The PDK used here is IHP SG13G2 with a modified .lib file: the timing, capacitance and power values were changed, while the .lef, .gds and wire RC files are unchanged. All results below are for the modified .lib, and differ from what the original PDK gives.

==> config.mk <==
export PLATFORM = ihp-sg13g2
export DESIGN_NAME = mc_control_fsm
export DESIGN_NICKNAME = d
export VERILOG_FILES = /design/src/rtl/mc_pkg.sv /design/src/rtl/mc_cond_check.sv /design/src/rtl/mc_control_fsm.sv
export SDC_FILE = /design/constraint.sdc
export NUM_CORES = 1
export LEC_CHECK = 0
export ABC_CLOCK_PERIOD_IN_PS = 900
export BUFFER_PORTS_ARGS = -buffer_cell sg13g2_buf_2
export CAP_MARGIN = 20
export CELL_PAD_IN_SITES_DETAIL_PLACEMENT = 1
export CELL_PAD_IN_SITES_GLOBAL_PLACEMENT = 1
export CORE_MARGIN = 30
export CORE_UTILIZATION = 38
export DETAILED_ROUTE_END_ITERATION = 16
export LIB_FILES = /design/modified/sg13g2_stdcell_typ_1p20V_25C.lib
export PLACE_DENSITY = 0.84
export SETUP_SLACK_MARGIN = 0.3
export SLEW_MARGIN = 10
export SYNTH_ARGS = -nofsm -noshare
export SYNTH_HDL_FRONTEND = slang
export SYNTH_SLANG_ARGS = --single-unit
==> constraint.sdc <==
create_clock -name clk -period 0.9 [get_ports clk]
set_input_delay 0.09 -clock clk [delete_from_list [all_inputs] [get_ports clk]]
set_output_delay 0.09 -clock clk [all_outputs]
set_load 0.1 [all_outputs]
==> src/rtl/mc_pkg.sv <==
// Shared types and constants for the multi-cycle ARM-subset control unit:
// state encoding, ALU codes, datapath select encodings and condition fields.
package mc_pkg;

  typedef enum logic [3:0] {
    S_FETCH  = 4'd0,
    S_DECODE = 4'd1,
    S_MEMADR = 4'd2,
    S_MEMRD  = 4'd3,
    S_MEMWB  = 4'd4,
    S_MEMWR  = 4'd5,
    S_EXECR  = 4'd6,
    S_EXECI  = 4'd7,
    S_ALUWB  = 4'd8,
    S_BRANCH = 4'd9
  } state_t;

  localparam logic [2:0] ALU_ADD  = 3'b000;
  localparam logic [2:0] ALU_SUB  = 3'b001;
  localparam logic [2:0] ALU_RSB  = 3'b010;
  localparam logic [2:0] ALU_BIC  = 3'b011;
  localparam logic [2:0] ALU_AND  = 3'b100;
  localparam logic [2:0] ALU_ORR  = 3'b101;
  localparam logic [2:0] ALU_EOR  = 3'b110;
  localparam logic [2:0] ALU_XNOR = 3'b111;

  localparam logic [1:0] SRCA_RN     = 2'b00;
  localparam logic [1:0] SRCA_PC     = 2'b01;
  localparam logic [1:0] SRCA_ALUOUT = 2'b10;
  localparam logic [1:0] SRCB_RM     = 2'b00;
  localparam logic [1:0] SRCB_IMM    = 2'b01;
  localparam logic [1:0] SRCB_FOUR   = 2'b10;
  localparam logic [1:0] RES_ALUOUT  = 2'b00;
  localparam logic [1:0] RES_DATA    = 2'b01;
  localparam logic [1:0] RES_ALU     = 2'b10;

  localparam logic [1:0] OP_DP  = 2'b00;
  localparam logic [1:0] OP_MEM = 2'b01;
  localparam logic [1:0] OP_BR  = 2'b10;

  localparam logic [3:0] COND_EQ = 4'b0000;
  localparam logic [3:0] COND_NE = 4'b0001;
  localparam logic [3:0] COND_CS = 4'b0010;
  localparam logic [3:0] COND_CC = 4'b0011;
  localparam logic [3:0] COND_MI = 4'b0100;
  localparam logic [3:0] COND_PL = 4'b0101;
  localparam logic [3:0] COND_VS = 4'b0110;
  localparam logic [3:0] COND_VC = 4'b0111;
  localparam logic [3:0] COND_HI = 4'b1000;
  localparam logic [3:0] COND_LS = 4'b1001;
  localparam logic [3:0] COND_GE = 4'b1010;
  localparam logic [3:0] COND_LT = 4'b1011;
  localparam logic [3:0] COND_GT = 4'b1100;
  localparam logic [3:0] COND_LE = 4'b1101;
  localparam logic [3:0] COND_AL = 4'b1110;
  localparam logic [3:0] COND_NV = 4'b1111;

  typedef struct packed {
    logic       ir_write;
    logic       pc_write;
    logic       reg_write;
    logic       mem_write;
    logic       adr_src;
    logic [1:0] alu_src_a;
    logic [1:0] alu_src_b;
    logic [1:0] result_src;
    logic [2:0] alu_ctrl;
  } ctrl_t;

  typedef struct packed {
    logic       valid;
    logic       compare;
    logic [2:0] code;
  } cmd_dec_t;

  function automatic cmd_dec_t decode_cmd(input logic [3:0] cmd);
    cmd_dec_t d;
    d.valid   = 1'b1;
    d.compare = 1'b0;
    d.code    = ALU_ADD;
    case (cmd)
      4'b0000: d.code = ALU_AND;
      4'b0001: d.code = ALU_EOR;
      4'b0010: d.code = ALU_SUB;
      4'b0011: d.code = ALU_RSB;
      4'b0100: d.code = ALU_ADD;
      4'b1100: d.code = ALU_ORR;
      4'b1110: d.code = ALU_BIC;
      4'b1010: begin d.code = ALU_SUB; d.compare = 1'b1; end
      4'b1001: begin d.code = ALU_EOR; d.compare = 1'b1; end
      default: d.valid = 1'b0;
    endcase
    return d;
  endfunction

  // Add/sub style codes produce meaningful carry and overflow.
  function automatic logic is_arith(input logic [2:0] code);
    return (code == ALU_ADD) || (code == ALU_SUB) || (code == ALU_RSB);
  endfunction

  function automatic ctrl_t state_ctrl(input state_t st, input logic rd_pc,
                                       input logic [2:0] dp_code,
                                       input logic [2:0] none_code);
    ctrl_t c;
    c = '0;
    c.alu_ctrl = none_code;
    case (st)
      S_FETCH: begin
        c.ir_write = 1'b1; c.pc_write = 1'b1;
        c.alu_src_a = SRCA_PC; c.alu_src_b = SRCB_FOUR; c.result_src = RES_ALU;
      end
      S_DECODE: begin
        c.alu_src_a = SRCA_PC; c.alu_src_b = SRCB_FOUR; c.result_src = RES_ALU;
      end
      S_MEMADR: begin c.alu_src_a = SRCA_RN; c.alu_src_b = SRCB_IMM; end
      S_MEMRD:  c.adr_src = 1'b1;
      S_MEMWR:  begin c.adr_src = 1'b1; c.mem_write = 1'b1; end
      S_MEMWB:  begin c.result_src = RES_DATA; c.reg_write = 1'b1; c.pc_write = rd_pc; end
      S_EXECR:  begin c.alu_src_a = SRCA_RN; c.alu_src_b = SRCB_RM; c.alu_ctrl = dp_code; end
      S_EXECI:  begin c.alu_src_a = SRCA_RN; c.alu_src_b = SRCB_IMM; c.alu_ctrl = dp_code; end
      S_ALUWB: begin
        c.result_src = RES_ALUOUT; c.reg_write = 1'b1; c.pc_write = rd_pc; c.alu_ctrl = dp_code;
      end
      S_BRANCH: begin
        c.alu_src_a = SRCA_ALUOUT; c.alu_src_b = SRCB_IMM; c.result_src = RES_ALU;
        c.pc_write = 1'b1;
      end
      default: c.alu_ctrl = none_code;
    endcase
    return c;
  endfunction

endpackage

==> src/rtl/mc_cond_check.sv <==
// Combinational ARM condition-code evaluation of Cond against {N,Z,C,V}.
// With COND_EN=0 every condition passes.
module mc_cond_check
  import mc_pkg::*;
#(
  parameter bit COND_EN = 1'b1
) (
  input  logic [3:0] cond,
  input  logic [3:0] flags,
  output logic       pass
);

  logic n_s, z_s, c_s, v_s, eval_s;

  assign {n_s, z_s, c_s, v_s} = flags;

  // Condition truth table; NV never executes.
  always_comb begin
    eval_s = 1'b0;
    case (cond)
      COND_EQ: eval_s = z_s;
      COND_NE: eval_s = ~z_s;
      COND_CS: eval_s = c_s;
      COND_CC: eval_s = ~c_s;
      COND_MI: eval_s = n_s;
      COND_PL: eval_s = ~n_s;
      COND_VS: eval_s = v_s;
      COND_VC: eval_s = ~v_s;
      COND_HI: eval_s = c_s & ~z_s;
      COND_LS: eval_s = ~c_s | z_s;
      COND_GE: eval_s = (n_s == v_s);
      COND_LT: eval_s = (n_s != v_s);
      COND_GT: eval_s = ~z_s & (n_s == v_s);
      COND_LE: eval_s = z_s | (n_s != v_s);
      COND_AL: eval_s = 1'b1;
      COND_NV: eval_s = 1'b0;
      default: eval_s = 1'b0;
    endcase
  end

  assign pass = eval_s | ~COND_EN;

endmodule

==> src/rtl/mc_control_fsm.sv <==
// Multi-cycle control FSM with NZCV flag register for the ARM-subset core.
// Define MC_COND_EXEC_EN to enable conditional execution; otherwise all Cond = AL.
module mc_control_fsm
  import mc_pkg::*;
#(
  parameter logic [2:0] NONE_CMD = 3'b000
) (
  input  logic        clk,
  input  logic        reset,
  input  logic [19:0] Instr,
  input  logic [3:0]  ALUFlags,
  output logic        IRWrite,
  output logic        PCWrite,
  output logic        RegWrite,
  output logic        MemWrite,
  output logic        AdrSrc,
  output logic [1:0]  ALUSrcA,
  output logic [1:0]  ALUSrcB,
  output logic [1:0]  ResultSrc,
  output logic [1:0]  ImmSrc,
  output logic [1:0]  RegSrc,
  output logic [2:0]  ALU_Control,
  output logic [3:0]  Flags
);

`ifdef MC_COND_EXEC_EN
  localparam bit COND_EN = 1'b1;
`else
  localparam bit COND_EN = 1'b0;
`endif

  state_t     state_r, next_state_s, target_state_s;
  logic       hold_r;
  ctrl_t      ctrl_r, ctrl_s;
  logic [3:0] flags_r, flags_next_s;
  cmd_dec_t   cmd_dec_s;
  logic       cond_pass_s;

  logic [3:0] cond_s, cmd_s;
  logic [1:0] op_s;
  logic       i_bit_s, s_bit_s, rd_pc_s, unused_rn_s;

  assign cond_s      = Instr[19:16];
  assign op_s        = Instr[15:14];
  assign i_bit_s     = Instr[13];
  assign cmd_s       = Instr[12:9];
  assign s_bit_s     = Instr[8];
  assign rd_pc_s     = (Instr[3:0] == 4'hF);
  assign unused_rn_s = ^Instr[7:4];

  mc_cond_check #(.COND_EN(COND_EN)) u_cond (
    .cond  (cond_s),
    .flags (flags_r),
    .pass  (cond_pass_s)
  );

  // Next state, next-cycle control word and flag update.
  always_comb begin
    cmd_dec_s    = decode_cmd(cmd_s);
    next_state_s = S_FETCH;
    case (state_r)
      S_FETCH: next_state_s = S_DECODE;
      S_DECODE: begin
        if (!cond_pass_s) begin
          next_state_s = S_FETCH;
        end else begin
          case (op_s)
            OP_MEM: next_state_s = S_MEMADR;
            OP_BR:  next_state_s = S_BRANCH;
            OP_DP: begin
              if (!cmd_dec_s.valid) next_state_s = S_FETCH;
              else if (i_bit_s)     next_state_s = S_EXECI;
              else                  next_state_s = S_EXECR;
            end
            default: next_state_s = S_FETCH;
          endcase
        end
      end
      S_MEMADR: next_state_s = s_bit_s ? S_MEMRD : S_MEMWR;
      S_MEMRD:  next_state_s = S_MEMWB;
      S_EXECR, S_EXECI: next_state_s = cmd_dec_s.compare ? S_FETCH : S_ALUWB;
      default:  next_state_s = S_FETCH;
    endcase

    // The first cycle out of reset is a clean FETCH with no carry-over.
    if (hold_r) target_state_s = S_FETCH;
    else        target_state_s = next_state_s;

    ctrl_s = state_ctrl(target_state_s, rd_pc_s, cmd_dec_s.code, NONE_CMD);

    flags_next_s = flags_r;
    if ((state_r == S_EXECR || state_r == S_EXECI) && s_bit_s) begin
      if (is_arith(cmd_dec_s.code)) flags_next_s = ALUFlags;
      else                          flags_next_s = {ALUFlags[3:2], flags_r[1:0]};
    end else begin
      flags_next_s = flags_r;
    end
  end

  // State, registered control outputs and architectural flags.
  always_ff @(posedge clk) begin
    if (reset) begin
      state_r <= S_FETCH;
      hold_r  <= 1'b1;
      ctrl_r  <= '0;
      flags_r <= 4'b0000;
    end else begin
      state_r <= target_state_s;
      hold_r  <= 1'b0;
      ctrl_r  <= ctrl_s;
      flags_r <= flags_next_s;
    end
  end

  assign IRWrite     = ctrl_r.ir_write;
  assign PCWrite     = ctrl_r.pc_write;
  assign RegWrite    = ctrl_r.reg_write;
  assign MemWrite    = ctrl_r.mem_write;
  assign AdrSrc      = ctrl_r.adr_src;
  assign ALUSrcA     = ctrl_r.alu_src_a;
  assign ALUSrcB     = ctrl_r.alu_src_b;
  assign ResultSrc   = ctrl_r.result_src;
  assign ALU_Control = ctrl_r.alu_ctrl;
  assign Flags       = flags_r;
  assign ImmSrc      = op_s;
  assign RegSrc      = op_s;

endmodule

==> ihp-sg13g2_excerpts/config.mk <==
# Some lines of ihp-sg13g2/config.mk
# A value set with ?= is a default, which the design's own settings replace.
export DONT_USE_CELLS += \
sg13g2_lgcp_1 \
sg13g2_sighold \
sg13g2_slgcp_1 \
sg13g2_dfrbp_2
export IO_PLACER_V ?= Metal2
export IO_PLACER_H ?= Metal3
export CORE_MARGIN ?= 17.5
export PLACE_DENSITY ?= 0.65
export MIN_ROUTING_LAYER    ?= Metal2
export MAX_ROUTING_LAYER    ?= Metal5
==> ihp-sg13g2_excerpts/tech.lef <==
# Some lines of ihp-sg13g2/lef/sg13g2_tech.lef
LAYER Metal1
  TYPE ROUTING ;
  DIRECTION HORIZONTAL ;
  PITCH 0.42 ;
  WIDTH 0.16 ;
END Metal1
LAYER Metal2
  TYPE ROUTING ;
  DIRECTION VERTICAL ;
  PITCH 0.48 ;
  WIDTH 0.20 ;
END Metal2
LAYER Metal3
  TYPE ROUTING ;
  DIRECTION HORIZONTAL ;
  PITCH 0.42 ;
  WIDTH 0.20 ;
END Metal3
LAYER Metal4
  TYPE ROUTING ;
  DIRECTION VERTICAL ;
  PITCH 0.48 ;
  WIDTH 0.20 ;
END Metal4
LAYER Metal5
  TYPE ROUTING ;
  DIRECTION HORIZONTAL ;
  PITCH 0.42 ;
  WIDTH 0.20 ;
END Metal5
# Some lines of ihp-sg13g2/lef/sg13g2_stdcell.lef
SITE CoreSite
  CLASS CORE ;
  SIZE 0.48 BY 3.78 ;
END CoreSite
==> ihp-sg13g2_excerpts/setRC.tcl <==
# Some lines of ihp-sg13g2/setRC.tcl
# kohm/um and pF/um, for estimates until the routed wires are extracted.
set_layer_rc -layer Metal2 -resistance 2.53519E-03 -capacitance 1.69121E-04
set_layer_rc -layer Metal3 -resistance 1.54329E-03 -capacitance 1.82832E-04
set_layer_rc -layer Metal4 -resistance 6.31424E-04 -capacitance 1.66454E-04
set_layer_rc -layer Metal5 -resistance 6.84051E-04 -capacitance 8.57431E-05
set_wire_rc -signal -resistance 2.07259E-03 -capacitance 1.73072E-04
set_wire_rc -clock -resistance 2.48603E-03 -capacitance 1.44812E-04
==> ihp-sg13g2_excerpts/modified/cells.lib <==
/* modified .lib (not the original values) */
/* Excerpt of the modified library that the flow read. Cells: for some kinds of gate, the type with
   the most instances after synthesis of run 1. It also covers part of the worst setup path after
   synthesis of run 1. Some of that path's arcs have their delay table, with only the index points
   near the path's slews and loads. Of an arc's conditions, only those that set its delay on the
   path are kept. Further tables are examples, with their first few index points only. Other cells,
   attributes and tables are omitted. */
/* /design/modified/sg13g2_stdcell_typ_1p20V_25C.lib (modified) */
library (sg13g2_stdcell_typ_1p20V_25C) {
  delay_model : table_lookup;
  capacitive_load_unit (1,pf);
  leakage_power_unit : "1pW";
  time_unit : "1ns";
  voltage_unit : "1V";
  nom_voltage : 1.2;
  power_lut_template (POWER_7x7ds1) {
    variable_1 : input_transition_time;
    variable_2 : total_output_net_capacitance;
  }
  lu_table_template (TIMING_DELAY_7x7ds1) {
    variable_1 : input_net_transition;
    variable_2 : total_output_net_capacitance;
  }
  power_lut_template (passive_POWER_7x1ds1) {
    variable_1 : input_transition_time;
  }
  cell (sg13g2_a21o_1) {
    area : 12.7008;
    pin (X) {
      direction : "output";
      function : "((A1*A2)+B1)";
      timing () {
        related_pin : "B1";
        timing_sense : positive_unate;
        timing_type : combinational;
        when : "(A1 * !A2)";
        cell_rise (TIMING_DELAY_7x7ds1) {
          index_1 ("0.0186, 0.0966, 0.174");
          index_2 ("0.001, 0.0234");
          values ( \
            "0.034381, 0.0774683", \
            "0.0565166, 0.100618", \
            "0.07033, 0.115948" \
          );
        }
      }
    }
    pin (A1) {
      direction : "input";
      capacitance : 0.00252735;
      rise_capacitance : 0.00252028;
      fall_capacitance : 0.00253443;
    }
    pin (A2) {
      direction : "input";
      capacitance : 0.00261083;
      rise_capacitance : 0.00265179;
      fall_capacitance : 0.00256985;
    }
    pin (B1) {
      direction : "input";
      capacitance : 0.00244742;
      rise_capacitance : 0.00250724;
      fall_capacitance : 0.0023876;
    }
  }
  cell (sg13g2_a21oi_1) {
    area : 9.072;
    cell_leakage_power : 146.531;
    pin (Y) {
      direction : "output";
      function : "!((A1*A2)+B1)";
      internal_power () {
        related_pin : "B1";
        rise_power (POWER_7x7ds1) {
          index_1 ("0.0186, 0.0966");
          index_2 ("0.001, 0.0234");
          values ( \
            "0.00160949, 0.00193062", \
            "0.00156683, 0.00175201" \
          );
        }
      }
    }
    pin (A1) {
      direction : "input";
      capacitance : 0.00280295;
      rise_capacitance : 0.00277691;
      fall_capacitance : 0.00282899;
    }
    pin (A2) {
      direction : "input";
      capacitance : 0.00283603;
      rise_capacitance : 0.00287911;
      fall_capacitance : 0.00279294;
    }
    pin (B1) {
      direction : "input";
      capacitance : 0.00267681;
      rise_capacitance : 0.00274238;
      fall_capacitance : 0.00261124;
    }
  }
  cell (sg13g2_and2_1) {
    area : 9.072;
    cell_leakage_power : 205.039;
    pin (X) {
      direction : "output";
      function : "(A*B)";
      timing () {
        related_pin : "A";
        timing_sense : positive_unate;
        timing_type : combinational;
        cell_rise (TIMING_DELAY_7x7ds1) {
          index_1 ("0.0186, 0.0966, 0.174");
          index_2 ("0.001, 0.0234, 0.039");
          values ( \
            "0.0430934, 0.0878033, 0.11621", \
            "0.0640167, 0.109359, 0.137717", \
            "0.0777472, 0.123627, 0.152131" \
          );
        }
      }
    }
    pin (A) {
      direction : "input";
      capacitance : 0.00213575;
      rise_capacitance : 0.00213727;
      fall_capacitance : 0.00213422;
    }
    pin (B) {
      direction : "input";
      capacitance : 0.00213034;
      rise_capacitance : 0.00217518;
      fall_capacitance : 0.0020855;
    }
  }
  cell (sg13g2_buf_1) {
    area : 7.2576;
    cell_leakage_power : 209.602;
    pin (X) {
      direction : "output";
      function : "A";
      timing () {
        related_pin : "A";
        timing_sense : positive_unate;
        timing_type : combinational;
        cell_rise (TIMING_DELAY_7x7ds1) {
          index_1 ("0.0186, 0.0966, 0.174");
          index_2 ("0.001, 0.0234, 0.039");
          values ( \
            "0.0248504, 0.0576575, 0.0794455", \
            "0.0414872, 0.074614, 0.0964375", \
            "0.051894, 0.0853895, 0.107172" \
          );
        }
      }
    }
    pin (A) {
      direction : "input";
      capacitance : 0.00167491;
      rise_capacitance : 0.00169662;
      fall_capacitance : 0.0016532;
    }
  }
  cell (sg13g2_dfrbpq_1) {
    area : 48.9888;
    cell_leakage_power : 944.455;
    pin (Q) {
      direction : "output";
      function : "IQ";
      timing () {
        related_pin : "CLK";
        timing_sense : non_unate;
        timing_type : rising_edge;
        cell_fall (TIMING_DELAY_7x7ds1) {
          index_1 ("0.0186, 0.0966");
          index_2 ("0.001, 0.0234");
          values ( \
            "0.123428, 0.167294", \
            "0.153515, 0.197482" \
          );
        }
      }
    }
    pin (CLK) {
      direction : "input";
      capacitance : 0.00202187;
      rise_capacitance : 0.00216763;
      fall_capacitance : 0.00185181;
      internal_power () {
        rise_power (passive_POWER_7x1ds1) {
          index_1 ("0.0186, 0.0966");
          values ( \
            "0.00695948, 0.00671611" \
          );
        }
      }
    }
    pin (D) {
      direction : "input";
      capacitance : 0.00103632;
      rise_capacitance : 0.00102896;
      fall_capacitance : 0.0010437;
    }
    pin (RESET_B) {
      direction : "input";
      capacitance : 0.00371326;
      rise_capacitance : 0.00372051;
      fall_capacitance : 0.00370722;
    }
    ff (IQ,IQN) {
      clear : "RESET_B'";
      clocked_on : "CLK";
      next_state : "D";
    }
  }
  cell (sg13g2_inv_1) {
    area : 5.4432;
    cell_leakage_power : 80.0141;
    pin (Y) {
      direction : "output";
      function : "!(A)";
    }
    pin (A) {
      direction : "input";
      capacitance : 0.00249468;
      rise_capacitance : 0.0025397;
      fall_capacitance : 0.00244967;
    }
  }
  cell (sg13g2_inv_2) {
    area : 7.2576;
    pin (Y) {
      direction : "output";
      function : "!(A)";
      timing () {
        related_pin : "A";
        timing_sense : negative_unate;
        timing_type : combinational;
        cell_rise (TIMING_DELAY_7x7ds1) {
          index_1 ("0.0186, 0.0966");
          index_2 ("0.001, 0.0468");
          values ( \
            "0.0126961, 0.0598545", \
            "0.0239011, 0.0899684" \
          );
        }
      }
    }
    pin (A) {
      direction : "input";
      capacitance : 0.00493715;
      rise_capacitance : 0.00502547;
      fall_capacitance : 0.00484881;
    }
  }
  cell (sg13g2_mux2_1) {
    area : 18.144;
    cell_leakage_power : 502.532;
    pin (X) {
      direction : "output";
      function : "(!S*A0)+(S*A1)";
      timing () {
        related_pin : "A0";
        timing_sense : positive_unate;
        timing_type : combinational;
        cell_rise (TIMING_DELAY_7x7ds1) {
          index_1 ("0.0186, 0.0966, 0.174");
          index_2 ("0.001, 0.0234");
          values ( \
            "0.0388812, 0.0736365", \
            "0.056359, 0.091278", \
            "0.0682525, 0.103611" \
          );
        }
      }
    }
    pin (A0) {
      direction : "input";
      capacitance : 0.00272494;
      rise_capacitance : 0.00276655;
      fall_capacitance : 0.00268332;
    }
    pin (A1) {
      direction : "input";
      capacitance : 0.00282692;
      rise_capacitance : 0.00286836;
      fall_capacitance : 0.00278547;
    }
    pin (S) {
      direction : "input";
      capacitance : 0.0049493;
      rise_capacitance : 0.00499466;
      fall_capacitance : 0.00490395;
    }
  }
  cell (sg13g2_nand2_1) {
    area : 7.2576;
    cell_leakage_power : 134.868;
    pin (Y) {
      direction : "output";
      function : "!(A*B)";
      internal_power () {
        related_pin : "B";
        rise_power (POWER_7x7ds1) {
          index_1 ("0.0186, 0.0966, 0.174");
          index_2 ("0.001, 0.0234");
          values ( \
            "0.00122762, 0.00132047", \
            "0.00113161, 0.0012348", \
            "0.00120483, 0.00119599" \
          );
        }
      }
    }
    pin (A) {
      direction : "input";
      capacitance : 0.00256848;
      rise_capacitance : 0.0026056;
      fall_capacitance : 0.00253136;
    }
    pin (B) {
      direction : "input";
      capacitance : 0.00265053;
      rise_capacitance : 0.00275547;
      fall_capacitance : 0.00254558;
    }
  }
  cell (sg13g2_nand3_1) {
    area : 9.072;
    pin (Y) {
      direction : "output";
      function : "!(A*B*C)";
      timing () {
        related_pin : "C";
        timing_sense : negative_unate;
        timing_type : combinational;
        cell_fall (TIMING_DELAY_7x7ds1) {
          index_1 ("0.0186, 0.0966, 0.174");
          index_2 ("0.001, 0.0234");
          values ( \
            "0.0440063, 0.148235", \
            "0.0638275, 0.172298", \
            "0.0769145, 0.192641" \
          );
        }
      }
    }
    pin (A) {
      direction : "input";
      capacitance : 0.002563;
      rise_capacitance : 0.00259501;
      fall_capacitance : 0.00253098;
    }
    pin (B) {
      direction : "input";
      capacitance : 0.00267845;
      rise_capacitance : 0.00277227;
      fall_capacitance : 0.00258462;
    }
    pin (C) {
      direction : "input";
      capacitance : 0.00265146;
      rise_capacitance : 0.00275922;
      fall_capacitance : 0.0025437;
    }
  }
  cell (sg13g2_nor2_1) {
    area : 7.2576;
    cell_leakage_power : 185.749;
    pin (Y) {
      direction : "output";
      function : "!(A+B)";
    }
    pin (A) {
      direction : "input";
      capacitance : 0.00301027;
      rise_capacitance : 0.00298206;
      fall_capacitance : 0.00303849;
    }
    pin (B) {
      direction : "input";
      capacitance : 0.00288987;
      rise_capacitance : 0.00296284;
      fall_capacitance : 0.00281689;
    }
  }
  cell (sg13g2_nor4_2) {
    area : 21.7728;
    pin (Y) {
      direction : "output";
      function : "!(A+B+C+D)";
      timing () {
        related_pin : "A";
        timing_sense : negative_unate;
        timing_type : combinational;
        cell_rise (TIMING_DELAY_7x7ds1) {
          index_1 ("0.0186, 0.0966");
          index_2 ("0.001, 0.0468");
          values ( \
            "0.102308, 0.355225", \
            "0.125727, 0.37915" \
          );
        }
      }
    }
    pin (A) {
      direction : "input";
      capacitance : 0.00570129;
      rise_capacitance : 0.00563543;
      fall_capacitance : 0.00576715;
    }
    pin (B) {
      direction : "input";
      capacitance : 0.00565999;
      rise_capacitance : 0.00564281;
      fall_capacitance : 0.00567715;
    }
    pin (C) {
      direction : "input";
      capacitance : 0.00561534;
      rise_capacitance : 0.00564315;
      fall_capacitance : 0.00558753;
    }
    pin (D) {
      direction : "input";
      capacitance : 0.00547863;
      rise_capacitance : 0.00566149;
      fall_capacitance : 0.00529577;
    }
  }
  cell (sg13g2_o21ai_1) {
    area : 9.072;
    cell_leakage_power : 279.874;
    pin (Y) {
      direction : "output";
      function : "!((A1+A2)*B1)";
      timing () {
        related_pin : "A2";
        timing_sense : negative_unate;
        timing_type : combinational;
        cell_fall (TIMING_DELAY_7x7ds1) {
          index_1 ("0.0186, 0.0966");
          index_2 ("0.001, 0.0234");
          values ( \
            "0.0310647, 0.105602", \
            "0.0494268, 0.133305" \
          );
        }
      }
    }
    pin (A1) {
      direction : "input";
      capacitance : 0.00262981;
      rise_capacitance : 0.00270206;
      fall_capacitance : 0.00255756;
    }
    pin (A2) {
      direction : "input";
      capacitance : 0.00260567;
      rise_capacitance : 0.00275148;
      fall_capacitance : 0.00245985;
    }
    pin (B1) {
      direction : "input";
      capacitance : 0.00250351;
      rise_capacitance : 0.0025737;
      fall_capacitance : 0.00243332;
    }
  }
  cell (sg13g2_or2_1) {
    area : 9.072;
    cell_leakage_power : 226.343;
    pin (X) {
      direction : "output";
      function : "(A+B)";
      timing () {
        related_pin : "B";
        timing_sense : positive_unate;
        timing_type : combinational;
        cell_fall (TIMING_DELAY_7x7ds1) {
          index_1 ("0.0186, 0.0966, 0.174");
          index_2 ("0.001, 0.0234");
          values ( \
            "0.0567708, 0.0995247", \
            "0.0778648, 0.12119", \
            "0.0928257, 0.137151" \
          );
        }
      }
    }
    pin (A) {
      direction : "input";
      capacitance : 0.00239469;
      rise_capacitance : 0.00238552;
      fall_capacitance : 0.00240384;
    }
    pin (B) {
      direction : "input";
      capacitance : 0.00222821;
      rise_capacitance : 0.00227849;
      fall_capacitance : 0.00217791;
    }
  }
  cell (sg13g2_tiehi) {
    area : 7.2576;
    cell_leakage_power : 96.3897;
    pin (L_HI) {
      direction : "output";
      function : "1";
    }
  }
  cell (sg13g2_xor2_1) {
    area : 14.5152;
    cell_leakage_power : 391.812;
    pin (X) {
      direction : "output";
      function : "(A^B)";
      timing () {
        related_pin : "A";
        timing_sense : non_unate;
        timing_type : combinational;
        cell_rise (TIMING_DELAY_7x7ds1) {
          index_1 ("0.0186, 0.0966, 0.174");
          index_2 ("0.001, 0.0234");
          values ( \
            "0.0375848, 0.122027", \
            "0.0558973, 0.143211", \
            "0.067104, 0.161043" \
          );
        }
      }
    }
    pin (A) {
      direction : "input";
      capacitance : 0.00407914;
      rise_capacitance : 0.00412769;
      fall_capacitance : 0.00403058;
    }
    pin (B) {
      direction : "input";
      capacitance : 0.00364628;
      rise_capacitance : 0.00370391;
      fall_capacitance : 0.00358866;
    }
  }
}
The following results are with the modified .lib, not the original.
Use of the excerpt's cells after synthesis of run 1

Instances and area:

| library cell     | count | area of all instances (µm²) |
|---|---|---|
| dfrbpq_1         | 22    | 1077.8 |
| a21oi_1          | 13    | 117.9 |
| nand2_1          | 10    | 72.6 |
| nor2_1           | 8     | 58.1 |
| inv_1            | 6     | 32.7 |
| a21o_1           | 5     | 63.5 |
| o21ai_1          | 5     | 45.4 |
| buf_1            | 5     | 36.3 |
| and2_1           | 4     | 36.3 |
| nand3_1          | 4     | 36.3 |
| or2_1            | 4     | 36.3 |
| mux2_1           | 2     | 36.3 |
| xor2_1           | 2     | 29.0 |
| nor4_2           | 1     | 21.8 |
| inv_2            | 1     | 7.3 |
| tiehi            | 1     | 7.3 |
| other types (14) | 34    | 390.1 |
| total            | 127   | 2104.7 |

Cell delays on the worst setup path before layout of run 1

Ideal clock, no wire load.

Path kind: register to register
Clock arrival at the launching flip-flop: 0.0000 ns

Arc by arc:

| library cell | arc      | edge in and out | slew at the input (ns) | load capacitance (pF) | cell delay (ns) |
|---|---|---|---|---|---|
| dfrbpq_1     | CLK -> Q | rise -> fall    | 0.0000                 | 0.0132                | 0.1401 |
| nor4_2       | A -> Y   | fall -> rise    | 0.0396                 | 0.0110                | 0.1642 |
| nand3_1      | C -> Y   | rise -> fall    | 0.1433                 | 0.0051                | 0.0924 |
| a21oi_2      | B1 -> Y  | fall -> rise    | 0.0581                 | 0.0085                | 0.0496 |
| o21ai_1      | A2 -> Y  | rise -> fall    | 0.0434                 | 0.0106                | 0.0703 |
| or2_1        | B -> X   | fall -> fall    | 0.0645                 | 0.0097                | 0.0860 |
| inv_2        | A -> Y   | fall -> rise    | 0.0317                 | 0.0035                | 0.0174 |
| a21o_1       | B1 -> X  | rise -> rise    | 0.0124                 | 0.0010                | 0.0327 |

Arrival time: 0.6527 ns
Data required time: 0.8091 ns
Path slack: 0.1564 ns

The following results are with the modified .lib, not the original.
==> results of run 1 <==
-- sequential cells by signal, summed over array words and instances (netlist names) --
name	flops
ALUSrcA	2
ALUSrcB	1
ALU_Control	3
AdrSrc	1
Flags	4
IRWrite	1
MemWrite	1
PCWrite	1
RegWrite	1
ResultSrc	2
hold_r	1
state_r	4
-- layer usage --
metal / track usage (%) / vias up / wire length (µm)
Metal5: 0 / - / 0
Metal4: 0 / 0 / 102
Metal3: 5.77 / 29 / 2190
Metal2: 11.6 / 566 / 3600
Metal1: - / 588 / -
-- power by group through the flow --
stage / combinational (mW) / sequential (mW) / clock, mW
CTS: 0.246 / 0.860 / 0.394
finish: 0.275 / 0.860 / 0.390
floorplan: 0.130 / 0.918 / 0
global route: 0.292 / 0.861 / 0.440
global placement: 0.228 / 0.863 / 0
detailed placement: 0.235 / 0.864 / 0
-- Yosys cell counts (all sizes together) --
| cell | number |
|---|---|
| a21o | 5 |
| a21oi | 14 |
| a22oi | 1 |
| and2 | 4 |
| and4 | 1 |
| buf | 9 |
| dfrbpq | 22 |
| dlygate4sd1 | 1 |
| inv | 7 |
| mux2 | 2 |
| nand2 | 10 |
| nand2b | 8 |
| nand3 | 4 |
| nand3b | 4 |
| nand4 | 3 |
| nor2 | 8 |
| nor2b | 5 |
| nor3 | 3 |
| nor4 | 3 |
| o21ai | 5 |
| or2 | 4 |
| tiehi | 1 |
| xnor2 | 1 |
| xor2 | 2 |
-- stage by stage --
| stage | util, % | std cells | total power, mW | instance area, µm² |
|---|---|---|---|---|
| global placement | 47.4 | 179 | 1.09 | 2520 |
| detailed placement | 47.4 | 179 | 1.10 | 2520 |
| floorplan | - | 148 | 1.05 | 2290 |
| finish | 55.1 | 213 | 1.53 | 2920 |
| global route | 55.1 | 213 | 1.59 | 2920 |
| CTS | 52.1 | 202 | 1.50 | 2770 |
-- path summary, 6_finish.rpt --
path               from            to  slack [ns]
max          state_r[2]  ResultSrc[1]        0.12
min               reset        hold_r         0.1
max reg2reg  state_r[2]  ResultSrc[1]        0.12
min reg2reg    Flags[1]      Flags[1]        0.23
-- final cells by class --
cell class                      instances  area [µm²]  share of cell area (%)
Tie cell                               22         160                    5.46
Inverter                                7        39.9                    1.37
Sequential cell                        22        1090                    37.1
Multi-Input combinational cell         87         949                    32.5
Timing Repair Buffer                   68         599                    20.5
Clock buffer                            7        90.7                    3.10
-- logic make-up (layout without fill, tap and decap cells) --
logic type / count (synthesis) / in the layout / share of synthesized area (%)
AOI/OAI and AO/OA: 25 / 25 / 12.0
xor gates and xnor gates: 3 / 3 / 2.07
buffers and inverters: 17 / 82 / 7.50
DFF: 22 / 22 / 51.2
muxes: 2 / 2 / 1.72
other: 1 / 22 / 0.345
and+or+nand+nor: 57 / 57 / 25.2
-- repair_timing --
| item | 4_1_cts | 5_1_grt |
|---|---|---|
| pin swaps | 10 | 12 |
| gates resized for setup | 11 | 15 |
| setup buffers | 16 | 11 |
| hold buffers | 0 | 0 |
| setup endpoints to repair | 19 | 20 |
==> results.json, run 1 <==
{
  "hp-class": "primary input to flip-flop",
  "yosys.area.top_type_share_pct": 51.2,
  "n_tap_cell": 0,
  "status": "finished clean",
  "overflow": 0,
  "cts_tree": "built",
  "period_minus_slack_ns": 0.776,
  "place.gp.congestion": 0.517,
  "wl_per_cell_um": 27.7,
  "whs_path_depth": 1,
  "drive_above_1_share_pct": 39.0,
  "drv_fanout": 0,
  "comb_power_share_pct": 18.0,
  "path_buf_inv": 3,
  "crit_slowest_cell": "dfrbpq_2",
  "crit_type": "flip-flop to flip-flop",
  "track_usage_pct": 4.17,
  "numCtsBuffers": 5,
  "clkLatencyLatePin_ns": 0.09,
  "syn_to_final_growth_pct": 38.9,
  "power.switching_uw": 398,
  "power_leakage_nw": 236,
  "critPathTopFamily": "simple AND/OR/NAND/NOR gates",
  "cap_violations": 0,
  "ys_warn_count": 1,
  "final_cell_mix": "51 x buf_2, 22 x tiehi, 18 x dfrbpq_1, 18 x buf_1, 9 x a21oi_1",
  "worst_slack_ns": 0.124,
  "fin_setup_tns_ns": 0,
  "routed_wl_mm": 5.89,
  "power.clock.fraction_pct": 25.6,
  "hold_violations": 0,
  "ys_ff_latch": 22,
  "hold_ws_ns": 0.0966,
  "setup_viol": 0,
  "yosysSeqAreaShare_pct": 51.2,
  "pre_cts_slack_ns": 0.0739,
  "max_slew_margin_pct": 94.4,
  "syn_inst": 127,
  "critical-path-max-stage-delay_ns": 0.14,
  "end_kind": "flip-flop",
  "cts.sinks": 22,
  "cts-root-buf": "buf_4",
  "die_h_um": 134,
  "vias_per_cell": 5.55,
  "start_util_pct": 39.6,
  "p_sw_share_pct": 26.1,
  "antenna_found_initial": 0,
  "ant_nets": 0,
  "detail_route.first_pass.iterations": 4,
  "min_period_over_period_pct": 86.3,
  "via_count": 1183,
  "rows": 19,
  "critical_path.max_fanout": 4,
  "rsz0062_at_grt": "true",
  "fillers": 388,
  "peakVddDrop_uv": 4310,
  "syn_area_um2": 2100,
  "drt_iter0_markers": 76,
  "fmax_ghz": 1.29,
  "p_per_area_nw_per_um2": 522,
  "reg2reg_depth": 8,
  "grt_start_max_net_pins": 9,
  "die_area_um2": 18100,
  "port_buffers": 39,
  "mostFrequentLayoutCell": "buf_2",
  "arrival_ns": 0.77,
  "path_clk_slew_ns": 0.02,
  "path_depth": 8,
  "drv_slew": 0,
  "synth_area_leaders": "dfrbpq_1 51%, a21oi_1 5.6%, nand2_1 3.4%",
  "p_int_mw": 1.13,
  "yosys.area.top_type": "dfrbpq_1",
  "io_pins": 48,
  "clockBufferDepth": 2,
  "fin_worst_skew_ns": 0.00380,
  "grt_pass1_wl_mm": 7.97,
  "path_cells": "nor4_2 > buf_2 > nand3_1 > a21o_1 > nand3_1 > buf_1 > buf_2 > o21ai_1",
  "worstMarginPinSlew_ns": 0.141,
  "drcViolationCount": 0,
  "die_w_um": 134,
  "crit_required_ns": 0.89,
  "syn_area_per_cell_um2": 16.6,
  "hpwl_mm": 4.15,
  "core_area_um2": 5310,
  "cts.htree.levels": 2,
  "start_kind": "flip-flop",
  "diodes": 0,
  "layout.nets": 239,
  "grt_pass1_vias": 1159,
  "power_frac_seq_pct": 56.4,
  "netlist-cell-type-count": 30
}
Note: power is estimated with default switching activity, not from simulation.
==> inputs of run 2 (changes only) <==
--- a/config.mk
+++ b/config.mk
@@ -14,7 +14,7 @@
 export CORE_UTILIZATION = 38
 export DETAILED_ROUTE_END_ITERATION = 16
 export LIB_FILES = /design/modified/sg13g2_stdcell_typ_1p20V_25C.lib
-export PLACE_DENSITY = 0.84
+export PLACE_DENSITY = 0.82
 export SETUP_SLACK_MARGIN = 0.3
 export SLEW_MARGIN = 10
 export SYNTH_ARGS = -nofsm -noshare
The following results are with the modified .lib, not the original.
==> run 2 against run 1 <==
Net effect: core utilization rose by 0.89 points; total power is 0.53% lower; final cell count rose by 1.9%; wire length down 1.8%; hold slack gained 0.0092 ns; final area increased by 1.6%.
==> results.json, run 2 (synthesis gave the netlist of run 1 again) <==
{
  "status": "finished clean",
  "path_buf_inv": 2,
  "fmax_ghz": 1.25,
  "path_cells": "nor4_2 > buf_2 > nand3_1 > a21oi_2 > o21ai_1 > or2_1 > inv_2 > a21o_1",
  "multiInputGateArea_um2": 963,
  "wl_per_cell_um": 26.7,
  "metal4_usage_pct": 0,
  "grt_pass1_vias": 1185,
  "hpwl_mm": 3.93,
  "pre_cts_slack_ns": 0.0496,
  "numCtsBuffers": 5,
  "die_h_um": 134,
  "grt_most_used_layer": "Metal2",
  "setup_viol": 0,
  "track_usage_pct": 4.20,
  "fin_cells": 217,
  "whs_path_depth": 3,
  "final_area_um2": 2970,
  "n_tap_cell": 0,
  "grt_start_max_net_pins": 9,
  "fillers": 377,
  "antenna_found_initial": 0,
  "syn_to_final_growth_pct": 41.1,
  "drt_iter0_markers": 61,
  "hold_violations": 0,
  "die_w_um": 134,
  "drv_slew": 0,
  "cts.htree.levels": 2,
  "die_area_um2": 18100,
  "crit_type": "flip-flop to flip-flop",
  "hold_ws_ns": 0.106,
  "max_slew_margin_pct": 94.5,
  "place.gp.congestion": 0.518,
  "grt_use_metal2_pct": 11.4,
  "power_leakage_nw": 237,
  "peakVddDrop_uv": 5820,
  "layout.nets": 243,
  "p_per_area_nw_per_um2": 511,
  "port_buffers": 39,
  "routed_wl_mm": 5.79,
  "drcViolationCount": 0,
  "critical_path.max_fanout": 4,
  "fin_setup_tns_ns": 0,
  "dpl_cell_area_um2": 2530,
  "cts.sinks": 22,
  "min_period_over_period_pct": 89.2,
  "grtUsagemetal3_pct": 6.05,
  "dp_cells": 180,
  "io_pins": 48,
  "reg2reg_depth": 8,
  "overflow": 0,
  "crit_slowest_cell": "dfrbpq_2",
  "worstMarginPinSlew_ns": 0.139,
  "ant_nets": 0,
  "diodes": 0,
  "detail_route.first_pass.iterations": 4,
  "rsz0062_at_grt": "true",
  "grt_pass1_wl_mm": 8.18,
  "path_clk_slew_ns": 0.02,
  "cts_tree": "built",
  "end_kind": "flip-flop",
  "worst_slack_ns": 0.0976,
  "arrival_ns": 0.80,
  "hold_buffers": 0,
  "core_area_um2": 5310,
  "critPathTopFamily": "simple AND/OR/NAND/NOR gates",
  "hp-class": "primary input to flip-flop",
  "cts-root-buf": "buf_4",
  "power_mw": 1.52,
  "final_cell_mix": "52 x buf_2, 22 x tiehi, 21 x buf_1, 17 x dfrbpq_1",
  "rows": 19,
  "start_kind": "flip-flop",
  "vias_per_cell": 5.24,
  "clkLatencyLatePin_ns": 0.09,
  "drive_above_1_share_pct": 40.1,
  "regArea_um2": 1090,
  "fin_worst_skew_ns": 0.00356,
  "critical-path-max-stage-delay_ns": 0.15,
  "utilization_pct": 55.9,
  "cap_violations": 0,
  "period_minus_slack_ns": 0.802,
  "mostFrequentLayoutCell": "buf_2",
  "clockBufferDepth": 2,
  "path_depth": 8,
  "start_util_pct": 39.6,
  "drv_fanout": 0,
  "via_count": 1137,
  "crit_required_ns": 0.90
}
run 2: layout make-up:
class                           instances  area share [%]
Tie cell                               22            5.38
Clock buffer                            7            3.05
Timing Repair Buffer                   72            21.2
Inverter                                7            1.34
Multi-Input combinational cell         87            32.4
Sequential cell                        22            36.6
run 2: worst min-delay path, delay by kind of cell:
kind / cells / cell delay, ns
simple gates: 1 / 0.02
buf+inv: 1 / 0.03
compound gates: 1 / 0.03
run 2: final timing paths:
| kind | start | to | slack (ns) |
|---|---|---|---|
| hold reg to reg | Flags[1] | Flags[1] | 0.22 |
| setup / recovery | state_r[2] | ALUSrcB[0] | 0.1 |
| setup reg to reg | state_r[2] | ALUSrcB[0] | 0.1 |
| hold / removal | ALUFlags[0] | Flags[0] | 0.11 |
run 2: layer usage:
| layer | vias up | wire (µm) |
|---|---|---|
| Metal1 | 599 | - |
| Metal2 | 510 | 3280 |
| Metal3 | 28 | 2270 |
| Metal4 | 0 | 234 |
| Metal5 | - | 0 |
run 2: where the power goes:
group          internal (mW)  switching (mW)
clock network          0.200           0.183
logic                 0.0755           0.198
registers              0.852         0.00779
total                   1.13           0.389
run 2: timing repair:
action                                  CTS  global route
setup buffers                            21             9
endpoints found under the setup margin   19            19
gates resized for setup                  24             6
pin swaps                                14             7
==> inputs of run 3 (changes only) <==
--- a/config.mk
+++ b/config.mk
@@ -15,6 +15,7 @@
 export DETAILED_ROUTE_END_ITERATION = 16
 export LIB_FILES = /design/modified/sg13g2_stdcell_typ_1p20V_25C.lib
 export PLACE_DENSITY = 0.82
+export RECOVER_POWER = 25
 export SETUP_SLACK_MARGIN = 0.3
 export SLEW_MARGIN = 10
 export SYNTH_ARGS = -nofsm -noshare
The following results are with the modified .lib, not the original.
==> run 3 against run 2 <==
Net effect: final area fell by 0.67%; hold slack got worse by 0.00056 ns; final cell count did not move; clock power barely moved; via count rose by 2.9%; sequential share of layout area rose by 0.25 points; global-route usage did not move; critical path depth did not move; critical endpoint unchanged; largest power group unchanged.
==> results.json, run 3 (synthesis gave the netlist of run 1 again) <==
{
  "fin_worst_skew_ns": 0.00359,
  "fin_setup_tns_ns": 0,
  "pre_cts_slack_ns": 0.0496,
  "cts-root-buf": "buf_4",
  "drt_iter0_markers": 69,
  "wl_per_cell_um": 26.6,
  "ant_nets": 0,
  "die_w_um": 134,
  "track_usage_pct": 4.20,
  "vias_per_cell": 5.39,
  "wl_metal3_mm": 2.27,
  "end_kind": "flip-flop",
  "final_cell_mix": "41 x buf_2, 32 x buf_1, 22 x tiehi, 17 x dfrbpq_1",
  "port_buffers": 39,
  "path_clk_slew_ns": 0.02,
  "diodes": 0,
  "die_area_um2": 18100,
  "dpl_cell_area_um2": 2530,
  "final_area_um2": 2950,
  "rsz0062_at_grt": "true",
  "rows": 19,
  "grt_pass1_vias": 1185,
  "power_frac_seq_pct": 56.9,
  "clockBufferDepth": 2,
  "routed_wl_mm": 5.78,
  "die_h_um": 134,
  "crit_required_ns": 0.90,
  "power_mw": 1.51,
  "power_leakage_nw": 237,
  "p_per_area_nw_per_um2": 513,
  "drive_above_1_share_pct": 35.0,
  "worstMarginPinSlew_ns": 0.223,
  "antenna_found_initial": 0,
  "clkLatencyLatePin_ns": 0.09,
  "core_area_um2": 5310,
  "drcViolationCount": 0,
  "min_period_over_period_pct": 89.0,
  "drt-metal2-wl_mm": 3.21,
  "hp-class": "primary input to flip-flop",
  "cts.htree.levels": 2,
  "numCtsBuffers": 5,
  "cap_violations": 0,
  "n_tap_cell": 0,
  "max_slew_margin_pct": 91.1,
  "hpwl_mm": 3.93,
  "hold_buffers": 0,
  "layout.nets": 243,
  "io_pins": 48,
  "detail_route.first_pass.iterations": 4,
  "hold_violations": 0,
  "start_kind": "flip-flop",
  "dp_cells": 180,
  "overflow": 0,
  "status": "finished clean",
  "drv_slew": 0,
  "p_sw_share_pct": 25.6,
  "mostFrequentLayoutCell": "buf_2",
  "power.clock.fraction_pct": 25.2,
  "crit_type": "flip-flop to flip-flop",
  "syn_to_final_growth_pct": 40.2,
  "utilization_pct": 55.6,
  "arrival_ns": 0.80,
  "cts_tree": "built",
  "critical_path.max_fanout": 4,
  "cts.sinks": 22,
  "dr_wl_metal4_um": 294,
  "worst_slack_ns": 0.0992,
  "start_util_pct": 39.6,
  "comb_power_share_pct": 17.9,
  "fmax_ghz": 1.25,
  "setup_viol": 0,
  "place.gp.congestion": 0.518,
  "fin_cells": 217,
  "power.switching_uw": 388,
  "period_minus_slack_ns": 0.801,
  "p_int_mw": 1.12,
  "drv_fanout": 0,
  "grt_start_max_net_pins": 9,
  "via_count": 1170,
  "peakVddDrop_uv": 3720,
  "hold_ws_ns": 0.105,
  "grt_pass1_wl_mm": 8.18
}
-- run 3: final cells by class --
cell class / count / area [µm²]
clock buffer: 7 / 90.7
fill: 378 / 2360
inverter: 7 / 39.9
multi-input combinational: 87 / 963
sequential: 22 / 1090
tie: 22 / 160
timing repair buffer: 72 / 610
-- run 3: timing repair --
| action | in CTS | in global routing |
|---|---|---|
| endpoints found under the setup margin | 19 | 19 |
| pin swaps | 14 | 7 |
| resized for setup | 24 | 6 |
| setup buffers | 21 | 9 |
-- run 3: power groups by stage --
stage / clock, mW / sequential (mW) / combinational [mW]
after floorplan: 0 / 0.918 / 0.130
after global placement: 0 / 0.864 / 0.229
after detailed placement: 0 / 0.865 / 0.234
after CTS: 0.393 / 0.861 / 0.254
after global routing: 0.437 / 0.861 / 0.289
final: 0.381 / 0.861 / 0.271
-- run 3: layer usage --
metal   track usage (%)  share of wire, %  vias to the layer above
Metal1                -                 -                      599
Metal2             11.4                56                      530
Metal3             6.05                39                       41
Metal4                0               5.1                        0
Metal5                0                 0                        -
-- run 3: path summary, 6_finish.rpt --
kind,start,end,slack (ns),depth (start not counted)
max,state_r[2],ALUSrcB[0],0.1,8
max reg2reg,state_r[2],ALUSrcB[0],0.1,8
min,ALUFlags[0],Flags[0],0.11,3
min reg2reg,Flags[1],Flags[1],0.22,2
-- run 3: worst max-delay path, stage by stage, from the launching register on --
cell and delay [ns]:
dfrbpq_2 0.15, nor4_2 0.13, buf_2 0.06, nand3_1 0.06
a21oi_2 0.06, o21ai_1 0.07, or2_1 0.10, inv_2 0.03
a21o_1 0.04
